`src/rtl/fetch_redirect_unit_pkg.sv`:
```
// Shared fetch-side definitions: next-PC select codes, NOP encoding and fetch FSM states.
// The hazard decision logic drives decision_in with these same codes.
package fetch_redirect_unit_pkg;

  localparam logic [2:0]  SEL_SEQ    = 3'b000;
  localparam logic [2:0]  SEL_BRANCH = 3'b001;
  localparam logic [2:0]  SEL_JAL    = 3'b010;
  localparam logic [2:0]  SEL_JALR   = 3'b011;
  localparam logic [31:0] NOP_ENC    = 32'h0000_0013;

  typedef enum logic [1:0] {
    BOOT   = 2'd0,
    RUN    = 2'd1,
    SQUASH = 2'd2
  } fetch_state_e;

  function automatic logic is_redirect(input logic [2:0] sel);
    return (sel == SEL_BRANCH) || (sel == SEL_JAL) || (sel == SEL_JALR);
  endfunction

endpackage

```
`src/rtl/fetch_redirect_unit_if.sv`:
```
// Fetch unit bundle: hazard decision/targets and IMEM data in, PC, IF/ID and status out.
interface fetch_redirect_unit_if #(parameter int CNT_W = 16);
  logic [2:0]       decision_in;
  logic             if_id_flush;
  logic             stall;
  logic [31:0]      branch_target;
  logic [31:0]      jal_target;
  logic [31:0]      jalr_target;
  logic [31:0]      instr_in;
  logic [31:0]      pc;
  logic [31:0]      if_id_instr;
  logic [31:0]      if_id_pc;
  logic             if_id_valid;
  logic [CNT_W-1:0] redirect_cnt;
  logic             misalign_err;
  logic             illegal_sel;

  modport master (
    output decision_in, if_id_flush, stall, branch_target, jal_target, jalr_target, instr_in,
    input  pc, if_id_instr, if_id_pc, if_id_valid, redirect_cnt, misalign_err, illegal_sel
  );

  modport slave (
    input  decision_in, if_id_flush, stall, branch_target, jal_target, jalr_target, instr_in,
    output pc, if_id_instr, if_id_pc, if_id_valid, redirect_cnt, misalign_err, illegal_sel
  );
endinterface

```
`src/rtl/fetch_redirect_unit_next_pc_mux.sv`:
```
// Combinational next-PC select with redirect target alignment and illegal-code detection.
module fetch_redirect_unit_next_pc_mux
  import fetch_redirect_unit_pkg::*;
(
  input  logic [2:0]  sel,
  input  logic        stall,
  input  logic [31:0] pc,
  input  logic [31:0] req_pc,
  input  logic [31:0] branch_target,
  input  logic [31:0] jal_target,
  input  logic [31:0] jalr_target,
  output logic [31:0] next_pc,
  output logic        redirect,
  output logic        misalign,
  output logic        illegal
);

  logic [31:0] raw_target_s;

  // Select the redirect target, then apply redirect > stall replay > sequential priority.
  always_comb begin
    raw_target_s = 32'h0000_0000;
    redirect     = is_redirect(sel);
    case (sel)
      SEL_BRANCH: raw_target_s = branch_target;
      SEL_JAL:    raw_target_s = jal_target;
      SEL_JALR:   raw_target_s = jalr_target & 32'hFFFF_FFFE;
      default:    raw_target_s = 32'h0000_0000;
    endcase
    if (redirect) begin
      next_pc = {raw_target_s[31:2], 2'b00};
    end else if (stall) begin
      next_pc = req_pc;
    end else begin
      next_pc = pc + 32'd4;
    end
    // For JALR bit0 is already cleared, so only bit1 can flag here.
    misalign = redirect && (raw_target_s[1:0] != 2'b00);
    illegal  = sel[2];
  end

endmodule

```
`src/rtl/fetch_redirect_unit.sv`:
```
// Fetch stage: owns the PC, squashes wrong-path fetches after redirects, replays on stalls,
// loads IF/ID and counts taken redirects.
module fetch_redirect_unit
  import fetch_redirect_unit_pkg::*;
#(
  parameter logic [31:0] RESET_PC  = 32'h0000_0000,
  parameter logic [31:0] NOP_INSTR = NOP_ENC,
  parameter int          CNT_W     = 16
) (
  input  logic              clk,
  input  logic              rst_n,
  fetch_redirect_unit_if.slave bus
);

  fetch_state_e     state_r;
  logic [31:0]      pc_r;
  logic [31:0]      req_pc_r;
  logic [31:0]      if_id_instr_r;
  logic [31:0]      if_id_pc_r;
  logic             if_id_valid_r;
  logic [CNT_W-1:0] redirect_cnt_r;
  logic             misalign_err_r;
  logic             illegal_sel_r;

  logic [31:0]      next_pc_s;
  logic             redirect_s;
  logic             misalign_s;
  logic             illegal_s;

  fetch_redirect_unit_next_pc_mux u_next_pc_mux (
    .sel           (bus.decision_in),
    .stall         (bus.stall),
    .pc            (pc_r),
    .req_pc        (req_pc_r),
    .branch_target (bus.branch_target),
    .jal_target    (bus.jal_target),
    .jalr_target   (bus.jalr_target),
    .next_pc       (next_pc_s),
    .redirect      (redirect_s),
    .misalign      (misalign_s),
    .illegal       (illegal_s)
  );

  // Fetch FSM plus PC and in-flight request address; BOOT and SQUASH both leave after one clean cycle.
  always_ff @(posedge clk or negedge rst_n) begin
    if (!rst_n) begin
      state_r  <= BOOT;
      pc_r     <= RESET_PC;
      req_pc_r <= RESET_PC;
    end else begin
      pc_r     <= next_pc_s;
      req_pc_r <= pc_r;
      if (redirect_s) begin
        state_r <= SQUASH;
      end else begin
        state_r <= RUN;
      end
    end
  end

  // IF/ID register: flush beats stall, stall beats the boot/squash bubble.
  always_ff @(posedge clk or negedge rst_n) begin
    if (!rst_n) begin
      if_id_instr_r <= NOP_INSTR;
      if_id_pc_r    <= 32'h0000_0000;
      if_id_valid_r <= 1'b0;
    end else if (bus.if_id_flush || (!bus.stall && (state_r != RUN))) begin
      if_id_instr_r <= NOP_INSTR;
      if_id_pc_r    <= 32'h0000_0000;
      if_id_valid_r <= 1'b0;
    end else if (!bus.stall) begin
      if_id_instr_r <= bus.instr_in;
      if_id_pc_r    <= req_pc_r;
      if_id_valid_r <= 1'b1;
    end else begin
      if_id_instr_r <= if_id_instr_r;
      if_id_pc_r    <= if_id_pc_r;
      if_id_valid_r <= if_id_valid_r;
    end
  end

  // Saturating redirect counter and sticky error flags.
  always_ff @(posedge clk or negedge rst_n) begin
    if (!rst_n) begin
      redirect_cnt_r <= {CNT_W{1'b0}};
      misalign_err_r <= 1'b0;
      illegal_sel_r  <= 1'b0;
    end else begin
      if (redirect_s && (redirect_cnt_r != {CNT_W{1'b1}})) begin
        redirect_cnt_r <= redirect_cnt_r + {{(CNT_W-1){1'b0}}, 1'b1};
      end else begin
        redirect_cnt_r <= redirect_cnt_r;
      end
      misalign_err_r <= misalign_err_r | misalign_s;
      illegal_sel_r  <= illegal_sel_r | illegal_s;
    end
  end

  assign bus.pc           = pc_r;
  assign bus.if_id_instr  = if_id_instr_r;
  assign bus.if_id_pc     = if_id_pc_r;
  assign bus.if_id_valid  = if_id_valid_r;
  assign bus.redirect_cnt = redirect_cnt_r;
  assign bus.misalign_err = misalign_err_r;
  assign bus.illegal_sel  = illegal_sel_r;

endmodule
```
`src/flat_wrapper.sv`:
```
// flat-port wrapper written by rule: the top's interface ports become plain ports
module fetch_redirect_unit_flat import fetch_redirect_unit_pkg::*;
#(
  parameter logic [31:0] RESET_PC  = 32'h0000_0000,
  parameter logic [31:0] NOP_INSTR = NOP_ENC,
  parameter int          CNT_W     = 16
)
  (clk, rst_n, bus_decision_in, bus_if_id_flush, bus_stall, bus_branch_target, bus_jal_target, bus_jalr_target, bus_instr_in, bus_pc, bus_if_id_instr, bus_if_id_pc, bus_if_id_valid, bus_redirect_cnt, bus_misalign_err, bus_illegal_sel);
  fetch_redirect_unit_if #(.CNT_W(CNT_W)) bus_i ();
  input  logic clk;
  input  logic rst_n;
  input wire logic [$bits(bus_i.decision_in)-1:0] bus_decision_in;
  input wire logic [$bits(bus_i.if_id_flush)-1:0] bus_if_id_flush;
  input wire logic [$bits(bus_i.stall)-1:0] bus_stall;
  input wire logic [$bits(bus_i.branch_target)-1:0] bus_branch_target;
  input wire logic [$bits(bus_i.jal_target)-1:0] bus_jal_target;
  input wire logic [$bits(bus_i.jalr_target)-1:0] bus_jalr_target;
  input wire logic [$bits(bus_i.instr_in)-1:0] bus_instr_in;
  output wire logic [$bits(bus_i.pc)-1:0] bus_pc;
  output wire logic [$bits(bus_i.if_id_instr)-1:0] bus_if_id_instr;
  output wire logic [$bits(bus_i.if_id_pc)-1:0] bus_if_id_pc;
  output wire logic [$bits(bus_i.if_id_valid)-1:0] bus_if_id_valid;
  output wire logic [$bits(bus_i.redirect_cnt)-1:0] bus_redirect_cnt;
  output wire logic [$bits(bus_i.misalign_err)-1:0] bus_misalign_err;
  output wire logic [$bits(bus_i.illegal_sel)-1:0] bus_illegal_sel;
  assign bus_i.decision_in = bus_decision_in;
  assign bus_i.if_id_flush = bus_if_id_flush;
  assign bus_i.stall = bus_stall;
  assign bus_i.branch_target = bus_branch_target;
  assign bus_i.jal_target = bus_jal_target;
  assign bus_i.jalr_target = bus_jalr_target;
  assign bus_i.instr_in = bus_instr_in;
  assign bus_pc = bus_i.pc;
  assign bus_if_id_instr = bus_i.if_id_instr;
  assign bus_if_id_pc = bus_i.if_id_pc;
  assign bus_if_id_valid = bus_i.if_id_valid;
  assign bus_redirect_cnt = bus_i.redirect_cnt;
  assign bus_misalign_err = bus_i.misalign_err;
  assign bus_illegal_sel = bus_i.illegal_sel;
  fetch_redirect_unit #(.RESET_PC(RESET_PC), .NOP_INSTR(NOP_INSTR), .CNT_W(CNT_W)) u_core (.clk(clk), .rst_n(rst_n), .bus(bus_i));
endmodule
```
`config.mk`:
```
export PLATFORM = asap7
export DESIGN_NAME = fetch_redirect_unit_flat
export DESIGN_NICKNAME = d
export VERILOG_FILES = /design/src/rtl/fetch_redirect_unit_pkg.sv /design/src/rtl/fetch_redirect_unit_if.sv /design/src/rtl/fetch_redirect_unit_next_pc_mux.sv /design/src/rtl/fetch_redirect_unit.sv /design/src/flat_wrapper.sv
export SDC_FILE = /design/constraint.sdc
export NUM_CORES = 1
export LEC_CHECK = 0
export ABC_CLOCK_PERIOD_IN_PS = 365
export BUFFER_PORTS_ARGS = -buffer_cell BUFx3_ASAP7_75t_R
export CELL_PAD_IN_SITES_DETAIL_PLACEMENT = 0
export CELL_PAD_IN_SITES_GLOBAL_PLACEMENT = 1
export CORE_MARGIN = 1
export CORE_UTILIZATION = 40
export CORNER = BC
export CTS_BUF_LIST = BUFx16f_ASAP7_75t_R
export DETAILED_ROUTE_END_ITERATION = 10
export GPL_TIMING_DRIVEN = 0
export PLACE_DENSITY_LB_ADDON = 0.15
export SLEW_MARGIN = 0
export SYNTH_ARGS = -nofsm -noshare
export SYNTH_HDL_FRONTEND = slang
export SYNTH_SLANG_ARGS = --single-unit
```
`constraint.sdc`:
```
# times in ps, capacitances in fF
create_clock -name clk -period 365 [get_ports clk]
set_input_delay 36.5 -clock clk [delete_from_list [all_inputs] [get_ports clk]]
set_output_delay 36.5 -clock clk [all_outputs]
set_load 2 [all_outputs]
```
# After elaboration in Yosys (flattened, before gate mapping)
# Index checks and enable logic that the tools add are counted.
# Widths: inputs -> output; s select.
[word_totals]
wordCells = 37
out_inout_bits = 115
ff_bits = 149
[classes]
add_sub_neg = 2
mux = 10
bitwise = 2
n_eq_ne = 6
reduce_logical = 8
[ops]
columns = ["cell", "count"]
rows = [
  ["$mux 32", 6],
  ["$pmux 32 s3", 1],
  ["$add 32x3->32 const B", 1],
  ["$add 16x1->16 const B", 1],
  ["$ne 16x16->1 const B", 1],
  ["$eq 3x2->1 const B", 2],
  ["$ne 2x1->1 const B", 2],
  ["$eq 3x1->1 const B", 1],
  ["$logic_and 1x1->1", 3],
  ["$logic_or 1x1->1", 3],
  ["$mux 1", 2],
  ["$mux 2", 1],
  ["$or 1x1->1", 2],
  ["$reduce_bool 2->1", 1],
  ["$logic_not 1->1", 1],
]

# Longest topological paths before layout
# Gate-level depths: netlist of the first run.
[logic_depth]
ltp_word = 5
ltp_mapped = 8
depth_no_buf = 7

# Modules after synthesis
# Synthesis of the first run repeated with hierarchy kept, for this count alone.
[unflattened]
hier_cells = 723
hier_area_um2 = 108.359
[by_module_without_submodules]
columns = ["mod", "cells_each", "area_each_um2", "seq_area_each_um2", "n_inst"]
rows = [
  ["fetch_redirect_unit", 437, 78.105, 56.483, 1],
  ["fetch_redirect_unit_next_pc_mux", 286, 30.254, 0.000, 1],
]

# Worst setup path after synthesis of the first run
# Ideal clock, no wire load.
[synth_timing]
path_kind = "reg2reg"
startpoint = "register u_core.redirect_cnt_r[3], in the netlist u_core.bus.redirect_cnt[3]"
endpoint = "register u_core.redirect_cnt_r[11], in the netlist u_core.bus.redirect_cnt[11]"
arrival_time_ps = 214.1
n_path_buf = 0
synth_period_minus_slack_ps = 228.8
path_stages_with_launch = 7
setup_time_ps = 14.7
slack_ps = 136.2
path_cell_list = "DFFASRHQNx1 > OR5x1 > OR3x1 > OR3x1 > OR3x1 > OR2x2 > XNOR2x2"
[synth_between]
elab_chain_len = 2
elab_cells_between_ends = 3
cone_classes = "1 x add/sub; 1 x eq/ne; 1 x reduce/logical"
[synth_lines]
columns = ["element", "line_no", "text"]
rows = [
  ["from (decl)", "fetch_redirect_unit.sv:21", "logic [CNT_W-1:0] redirect_cnt_r;"],
  ["from (signal assigned)", "fetch_redirect_unit.sv:85", "redirect_cnt_r <= {CNT_W{1'b0}};"],
  ["from (signal assigned)", "fetch_redirect_unit.sv:90", "redirect_cnt_r <= redirect_cnt_r + {{(CNT_W-1){1'b0}}, 1'b1};"],
  ["from (signal assigned)", "fetch_redirect_unit.sv:92", "redirect_cnt_r <= redirect_cnt_r;"],
  ["parallel branches: the longest is 2 deep, another holds $add 16x1->16", "n/a", ""],
]
# Several ways; the timed one is not identified.
# A chain may end at the register's enable or synchronous reset.

# Worst setup path after layout of the first run
# Same ends and word-level chain as after synthesis.

==> flow_metrics.env, run 1 <==
export IMPL_m4_usage_pct=4.33
export IMPL_rows=59
export IMPL_end_kind="flip-flop"
export IMPL_syn_area_um2=105
export IMPL_cts_resized=0
export IMPL_grt_busiest_layer="M2"
export IMPL_cp_start_kind="flip-flop"
export IMPL_io_pins=250
export IMPL_outcome="completed"
export IMPL_cts_inserted_buffers=17
export IMPL_post_route_period_util_pct=67.3
export IMPL_crit_family="simple AND/OR/NAND/NOR gates"
export IMPL_crit_buf_inv=0
export IMPL_stdcell_area_um2=146
export IMPL_m3_usage_pct=19.4
export IMPL_remaining_drc_errors=0
export IMPL_fin_worst_skew_ps=5.19
export IMPL_whs_path_depth=2
export IMPL_fin_crit_ps=246
export IMPL_insertedDiodeCount=0
export IMPL_vias=8346
export IMPL_synthAdderAreaFrac_pct=0
export IMPL_synth_compound_area_share_pct=23.4
export IMPL_dpl_cell_area_um2=138
export IMPL_fin_cells=1257
export IMPL_leakage_nw=73.0
export IMPL_grtUsagem2_pct=23.8
export IMPL_nFillCells=1416
export IMPL_initial_utilization_pct=40.9
export IMPL_via_per_inst=6.64
export IMPL_crit_path_max_fanout=6
export IMPL_drt_wirelength_per_cell_um=2.23
export IMPL_syn_inst=688
export IMPL_pwr_density_cell_nw_per_um2=12400
export IMPL_holdCritPathClass="input port to flip-flop"
export IMPL_ys_seq_area_share_pct=53.6
export IMPL_syn_avg_cell_area_um2=0.153
export IMPL_drive_above_1_share_pct=40.6
export IMPL_clk_pin_slew_ps=11
export IMPL_ys_seq_elements=149
export IMPL_crit_top_cell="OR3x1"
export IMPL_timing_fmax_mhz=4070
export IMPL_r2r_cells=6
export IMPL_crit_slowest_cell="DFFASRHQNx1"
export IMPL_max_vdd_ir_drop_uv=6440
export IMPL_timing_rr_start="u_core.bus.redirect_cnt[3]"
export IMPL_grt_max_degree=58
export IMPL_grt_pass1_vias=7862
export IMPL_crit_arrival_ps=277
export IMPL_max_stage_delay_ps=54
export IMPL_ctsHtreeMaxLevel=4
export IMPL_die_w_um=18.2
export IMPL_yosysWarnings=1
export IMPL_grt_usage_pct=10.2
export IMPL_ant_nets=0
export IMPL_maxCapViolCount=0
export IMPL_setup_tns_ps=0
export IMPL_cts_tree="built"
export IMPL_slew_limit_headroom_pct=67.5
export IMPL_gp_congestion=0.560
export IMPL_layout_nets=1261
export IMPL_core_um2=258
export IMPL_cts_setup_buffers=0
export IMPL_syn2layout_area_growth_pct=38.6
export IMPL_crit_start="u_core.bus.redirect_cnt[3]"
export IMPL_dieHeight_um=18.2
export IMPL_cts_path_max_buffers=2
export IMPL_finalSetupViolCount=0
export IMPL_dp_hpwl_um=2190
export IMPL_postCtsHoldBufs=11
export IMPL_finalPower_w=0.00182
export IMPL_dr_first_iter_drc_count=184
export IMPL_synthSimpleGateAreaFrac_pct=10.3
export IMPL_cts_sinks=149
export IMPL_cp_required_ps=396
export IMPL_path_cells="OR5x1 -> OR3x1 -> OR3x1 -> OR3x1 -> OR2x2 -> XNOR2x2"
export IMPL_hold_start="bus_instr_in[21]"
export IMPL_synth_xor_area_share_pct=4.00
export IMPL_hold_path_end="u_core.bus.if_id_instr[21]"
export IMPL_dr_pass1_iters=4
export IMPL_synth_comb_area_leader="compound AO/OA/AOI/OAI gates"
export IMPL_root_buffer="BUFx16f"
export IMPL_dpl_cell_count=1203
export IMPL_dieArea_um2=333
export IMPL_grt_ovfl_total=0
export IMPL_worstSetupPathType="flip-flop to flip-flop"
export IMPL_portBuffers=247
export IMPL_rsz0062_at_grt="no"
export IMPL_finalMaxSlewViolations=0
export IMPL_fin_util_pct=56.6
export IMPL_grt_pass1_wl_um=4240
export IMPL_reg2reg_slack_ps=119
export IMPL_ys_types=31
export IMPL_report_final_hold_viol_count=0
export IMPL_wl_um=2810
export IMPL_worst_pin_slew_ps=104
export IMPL_worstReg2RegEnd="u_core.bus.redirect_cnt[11]"
export IMPL_insertion_delay_ps=48
## sequential cells by signal, indices dropped and copies added, names as in the netlist
register	cells
u_core.bus.if_id_instr	32
u_core.bus.if_id_pc	32
u_core.bus.pc	32
u_core.req_pc_r	32
u_core.bus.redirect_cnt	16
u_core.state_r	2
u_core.bus.if_id_valid	1
u_core.bus.illegal_sel	1
u_core.bus.misalign_err	1
## area by class of cell
class,instances,area [µm²],area share [%]
clock buffer,17,5.45,3.73
inverter,139,6.08,4.16
tap,118,3.44,2.35
sequential,149,56.5,38.6
timing repair buffer,271,23.9,16.3
clock inverter,15,1.50,1.03
buffer,42,3.09,2.11
tie,149,6.52,4.46
multi-input combinational,357,39.7,27.2
## worst max-delay path by stage
stage,to,cells after the start
after floorplan,u_core.bus.redirect_cnt[11],6
after global placement,u_core.bus.pc[29],8
after detailed placement,u_core.bus.redirect_cnt[11],6
after CTS,u_core.bus.redirect_cnt[11],6
after global routing,u_core.bus.redirect_cnt[11],6
final,u_core.bus.redirect_cnt[11],6
## kinds of logic (layout without fill, tap and decap cells)
group | count (synthesis) | count (layout)
AOI/OAI and AO/OA | 211 | 211
buffers and inverters | 181 | 484
DFF | 149 | 149
and+or+nand+nor | 120 | 120
xor gates and xnor gates | 26 | 26
other | 1 | 149
## stage by stage
| stage | hold WS, ps | worst slack, ps |
|---|---|---|
| after floorplan | 10.7 | 136 |
| after global placement | 35.3 | 125 |
| after detailed placement | 36.4 | 124 |
| after CTS | 0.0745 | 119 |
| after global routing | 0.311 | 114 |
| final | 1.02 | 119 |
## layer usage
layer,wire length [µm],share of wire [%],vias to the layer above
M7,0,0,-
M4,332,12,147
M6,0,0,0
M3,1300,46,583
M5,128,4.6,0
M1,-,-,3073
M2,1050,37,4543
## cells in the mapped netlist
library cell	n	share of area, %
DFFASRHQNx1	149	54
INVx1	139	5.8
AO21x1	57	4.7
AO32x1	50	5.5
AND2x2	42	3.5
BUFx2	40	2.8
OA22x2	22	3.0
XNOR2x2	22	3.3
AO22x1	20	2.5
NAND2x1	20	1.7
OR3x1	19	1.6
OAI22x1	18	2.5
OAI21x1	15	1.7
OR4x1	15	1.5
OA21x2	14	1.4
OR2x2	11	0.91
AND3x1	5	0.41
OA211x2	4	0.44
AO221x1	3	0.41
AO222x2	3	0.50
AOI21x1	3	0.33
NOR2x1	3	0.25
OR5x1	3	0.33
XNOR2x1	3	0.50
BUFx3	2	0.17
AND4x1	1	0.097
AO211x2	1	0.22
AOI211x1	1	0.17
NOR3x1	1	0.15
TIEHIx1	1	0.041
XOR2x2	1	0.15
## power by group
group          switching (W)  internal (W)
clock network       0.000301      0.000449
registers          0.0000691      0.000551
logic               0.000206      0.000240
total               0.000576       0.00124
## layout by cell type (no fill, tap or decap)
| cell | n |
|---|---|
| CKINVDCx6p67 | 1 |
| AO32x1 | 50 |
| AO211x2 | 1 |
| OA21x2 | 14 |
| TIEHIx1 | 149 |
| AO221x1 | 3 |
| INVx1 | 141 |
| AND2x2 | 42 |
| OR3x1 | 19 |
| OA22x2 | 22 |
| XNOR2x1 | 3 |
| NAND2x1 | 20 |
| INVx4 | 4 |
| OAI21x1 | 15 |
| AND4x1 | 1 |
| BUFx16f | 19 |
| OR5x1 | 3 |
| INVx2 | 1 |
| INVx3 | 2 |
| XOR2x2 | 1 |
| AO21x1 | 57 |
| BUFx3 | 249 |
| XNOR2x2 | 22 |
| AO222x2 | 3 |
| OR2x2 | 11 |
| AND3x1 | 5 |
| OR4x1 | 15 |
| AOI211x1 | 1 |
| BUFx2 | 62 |
| NOR2x1 | 3 |
| OAI22x1 | 18 |
| DFFASRHQNx1 | 149 |
| NOR3x1 | 1 |
| AOI21x1 | 3 |
| AO22x1 | 20 |
| OA211x2 | 4 |
| INVx5 | 5 |
(Power assumes the default switching activity.)
==> inputs of run 2 (changes only) <==
- ABC_CLOCK_PERIOD_IN_PS: 365 -> 210
- CORE_UTILIZATION: 40 -> 38
- clock period: 365 -> 210 ps (I/O delays scaled with it)
==> run 2 against run 1 <==
  * The flow now finishes with violations (negative setup slack)
  * Hold slack gained 0.16 ps
  * Sequential cell count is the same
  * Via count grew 3.8%
  * Power grew 76%
  * Cell area grew 4.3%
  * Maximum frequency grew 10%
  * Critical path depth is the same
  * Cell count grew 6.1%
  * Sequential power grew 71%
  * Wire length grew 3.8%
==> flow_metrics.env, run 2 (synthesis results as in run 1) <==
export IMPL_r2r_cells=6
export IMPL_crit_path_max_fanout=3
export IMPL_cts_path_max_buffers=2
export IMPL_wl_um=2920
export IMPL_setup_ws_ps=-12.9
export IMPL_crit_arrival_ps=265
export IMPL_intPower_w=0.00219
export IMPL_multiInputGateArea_um2=39.8
export IMPL_fin_worst_skew_ps=8.75
export IMPL_cts_sinks=149
export IMPL_worstReg2RegEnd="u_core.bus.pc[25]"
export IMPL_finalMaxSlewViolations=0
export IMPL_dieArea_um2=348
export IMPL_finalSetupViolCount=19
export IMPL_crit_cells=6
export IMPL_nFillCells=1513
export IMPL_remaining_drc_errors=0
export IMPL_power_share_combinational_pct=26.7
export IMPL_fin_crit_ps=223
export IMPL_switching_share_pct=31.2
export IMPL_ant_nets=0
export IMPL_path_cells="OR5x1 -> OR3x2 -> OR4x1 -> OR2x2 -> XNOR2x1 -> AO222x2"
export IMPL_portBuffers=247
export IMPL_initial_utilization_pct=38.6
export IMPL_slew_limit_headroom_pct=60.3
export IMPL_finalHoldWorstSlack_ps=1.17
export IMPL_crit_slowest_cell="DFFASRHQNx1"
export IMPL_post_route_period_util_pct=106
export IMPL_layout_nets=1336
export IMPL_pwr_share_seq_pct=33.4
export IMPL_die_w_um=18.7
export IMPL_maxCapViolCount=0
export IMPL_grt_max_degree=57
export IMPL_root_buffer="BUFx16f"
export IMPL_cts_tree="built"
export IMPL_gp_congestion=0.550
export IMPL_syn2layout_area_growth_pct=44.6
export IMPL_grt_pass1_vias=8057
export IMPL_end_kind="flip-flop"
export IMPL_crit_start="u_core.bus.pc[3]"
export IMPL_leakage_nw=78.6
export IMPL_ctsHtreeMaxLevel=4
export IMPL_via_per_inst=6.50
export IMPL_crit_family="simple AND/OR/NAND/NOR gates"
export IMPL_dp_hpwl_um=2220
export IMPL_final_common_cell="BUFx3"
export IMPL_io_pins=250
export IMPL_pwr_density_cell_nw_per_um2=20900
export IMPL_violations="negative setup slack"
export IMPL_grt_ovfl_total=0
export IMPL_fin_cells=1334
export IMPL_report_final_hold_viol_count=0
export IMPL_clk_pin_slew_ps=10
export IMPL_rsz0062_at_grt="yes"
export IMPL_p_sw_w=0.000994
export IMPL_max_vdd_ir_drop_uv=11300
export IMPL_holdCritPathClass="input port to asynchronous set/reset pin"
export IMPL_drive_above_1_share_pct=44.6
export IMPL_core_um2=273
export IMPL_cts_inserted_buffers=17
export IMPL_setup_tns_ps=-130
export IMPL_reg2reg_slack_ps=-13
export IMPL_worstSetupPathType="flip-flop to flip-flop"
export IMPL_grt_pass1_wl_um=4400
export IMPL_grt_usage_pct=10.1
export IMPL_dpl_cell_count=1207
export IMPL_mostFrequentLayoutCells="BUFx3, DFFASRHQNx1, TIEHIx1"
export IMPL_clockPowerShare_pct=39.9
export IMPL_dieHeight_um=18.7
export IMPL_insertedDiodeCount=0
export IMPL_insertion_delay_ps=50
export IMPL_outcome="complete, but fails checks"
export IMPL_setup_worst_path_end="u_core.bus.pc[25]"
export IMPL_timing_fmax_mhz=4490
export IMPL_cp_required_ps=252
export IMPL_rows=61
export IMPL_cp_start_kind="flip-flop"
export IMPL_crit_buf_inv=0
export IMPL_drt_wirelength_per_cell_um=2.19
export IMPL_regArea_um2=56.5
export IMPL_vias=8666
export IMPL_max_stage_delay_ps=44
export IMPL_timing_rr_start="u_core.bus.pc[3]"
export IMPL_dr_first_iter_drc_count=169
export IMPL_worst_pin_slew_ps=127
export IMPL_dr_pass1_iters=4
[run 2: tightest hold or removal path, cell delays in order]
cell and delay (ps):
BUFx2 10, BUFx2 12, BUFx3 28
[run 2: metal layers]
| layer | GRT usage [%] | part of all wire [%] | up-vias | routed length (µm) |
|---|---|---|---|---|
| M7 | 0 | 0 | - | 0 |
| M6 | 0 | 0 | 0 | 0 |
| M5 | 3.06 | 4.3 | 0 | 124 |
| M4 | 3.78 | 11 | 135 | 321 |
| M3 | 19.1 | 46 | 617 | 1350 |
| M2 | 24.0 | 38 | 4693 | 1120 |
| M1 | - | - | 3221 | - |
[run 2: final cells by class]
cell class,count,area share [%]
Sequential cell,149,37.1
Multi-Input combinational cell,357,26.1
Timing Repair Buffer,347,19.7
Tie cell,149,4.28
Inverter,139,3.99
Clock buffer,17,3.58
Tap cell,122,2.33
Buffer,41,2.01
Clock inverter,13,0.956
[run 2: how the worst min path moves through the flow]
stage                               from  slack, ps                         end
floorplan                          rst_n         -5   u_core.bus.if_id_instr[0]
global placement        bus_instr_in[29]         34  u_core.bus.if_id_instr[29]
detailed placement      bus_instr_in[25]         34  u_core.bus.if_id_instr[25]
CTS                 bus_branch_target[6]        0.8            u_core.bus.pc[6]
global route        bus_branch_target[6]          1            u_core.bus.pc[6]
finish                             rst_n          1         u_core.req_pc_r[25]
[run 2: through the flow]
stage / util, % / instance area (µm²) / power (W) / setup WS, ps
2_1_floorplan: - / 112 / 0.00155 / -16.1
3_3_place_gp: 50.2 / 137 / 0.00186 / -29.4
3_5_place_dp: 50.4 / 138 / 0.00186 / -30.2
4_1_cts: 55.5 / 152 / 0.00319 / -13.1
5_1_grt: 55.8 / 152 / 0.00328 / -18.8
6_report: 55.8 / 152 / 0.00319 / -12.9
[run 2: power groups by stage]
| stage | Combinational [W] | Clock (W) | Sequential (W) |
|---|---|---|---|
| after global placement | 0.000764 | 0 | 0.00109 |
| after CTS | 0.000841 | 0.00128 | 0.00107 |
| after floorplan | 0.000475 | 0 | 0.00108 |
| final | 0.000852 | 0.00127 | 0.00106 |
| after global routing | 0.000892 | 0.00132 | 0.00107 |
| after detailed placement | 0.000771 | 0 | 0.00109 |
[run 2: timing repair]
| action | CTS | global route |
|---|---|---|
| gates resized for setup | 5 | 2 |
| setup endpoints to repair | 23 | 25 |
| pin swaps | 15 | 14 |
| hold endpoints to repair | 55 | 3 |
| setup buffers | 18 | 7 |
| hold buffers | 70 | 3 |
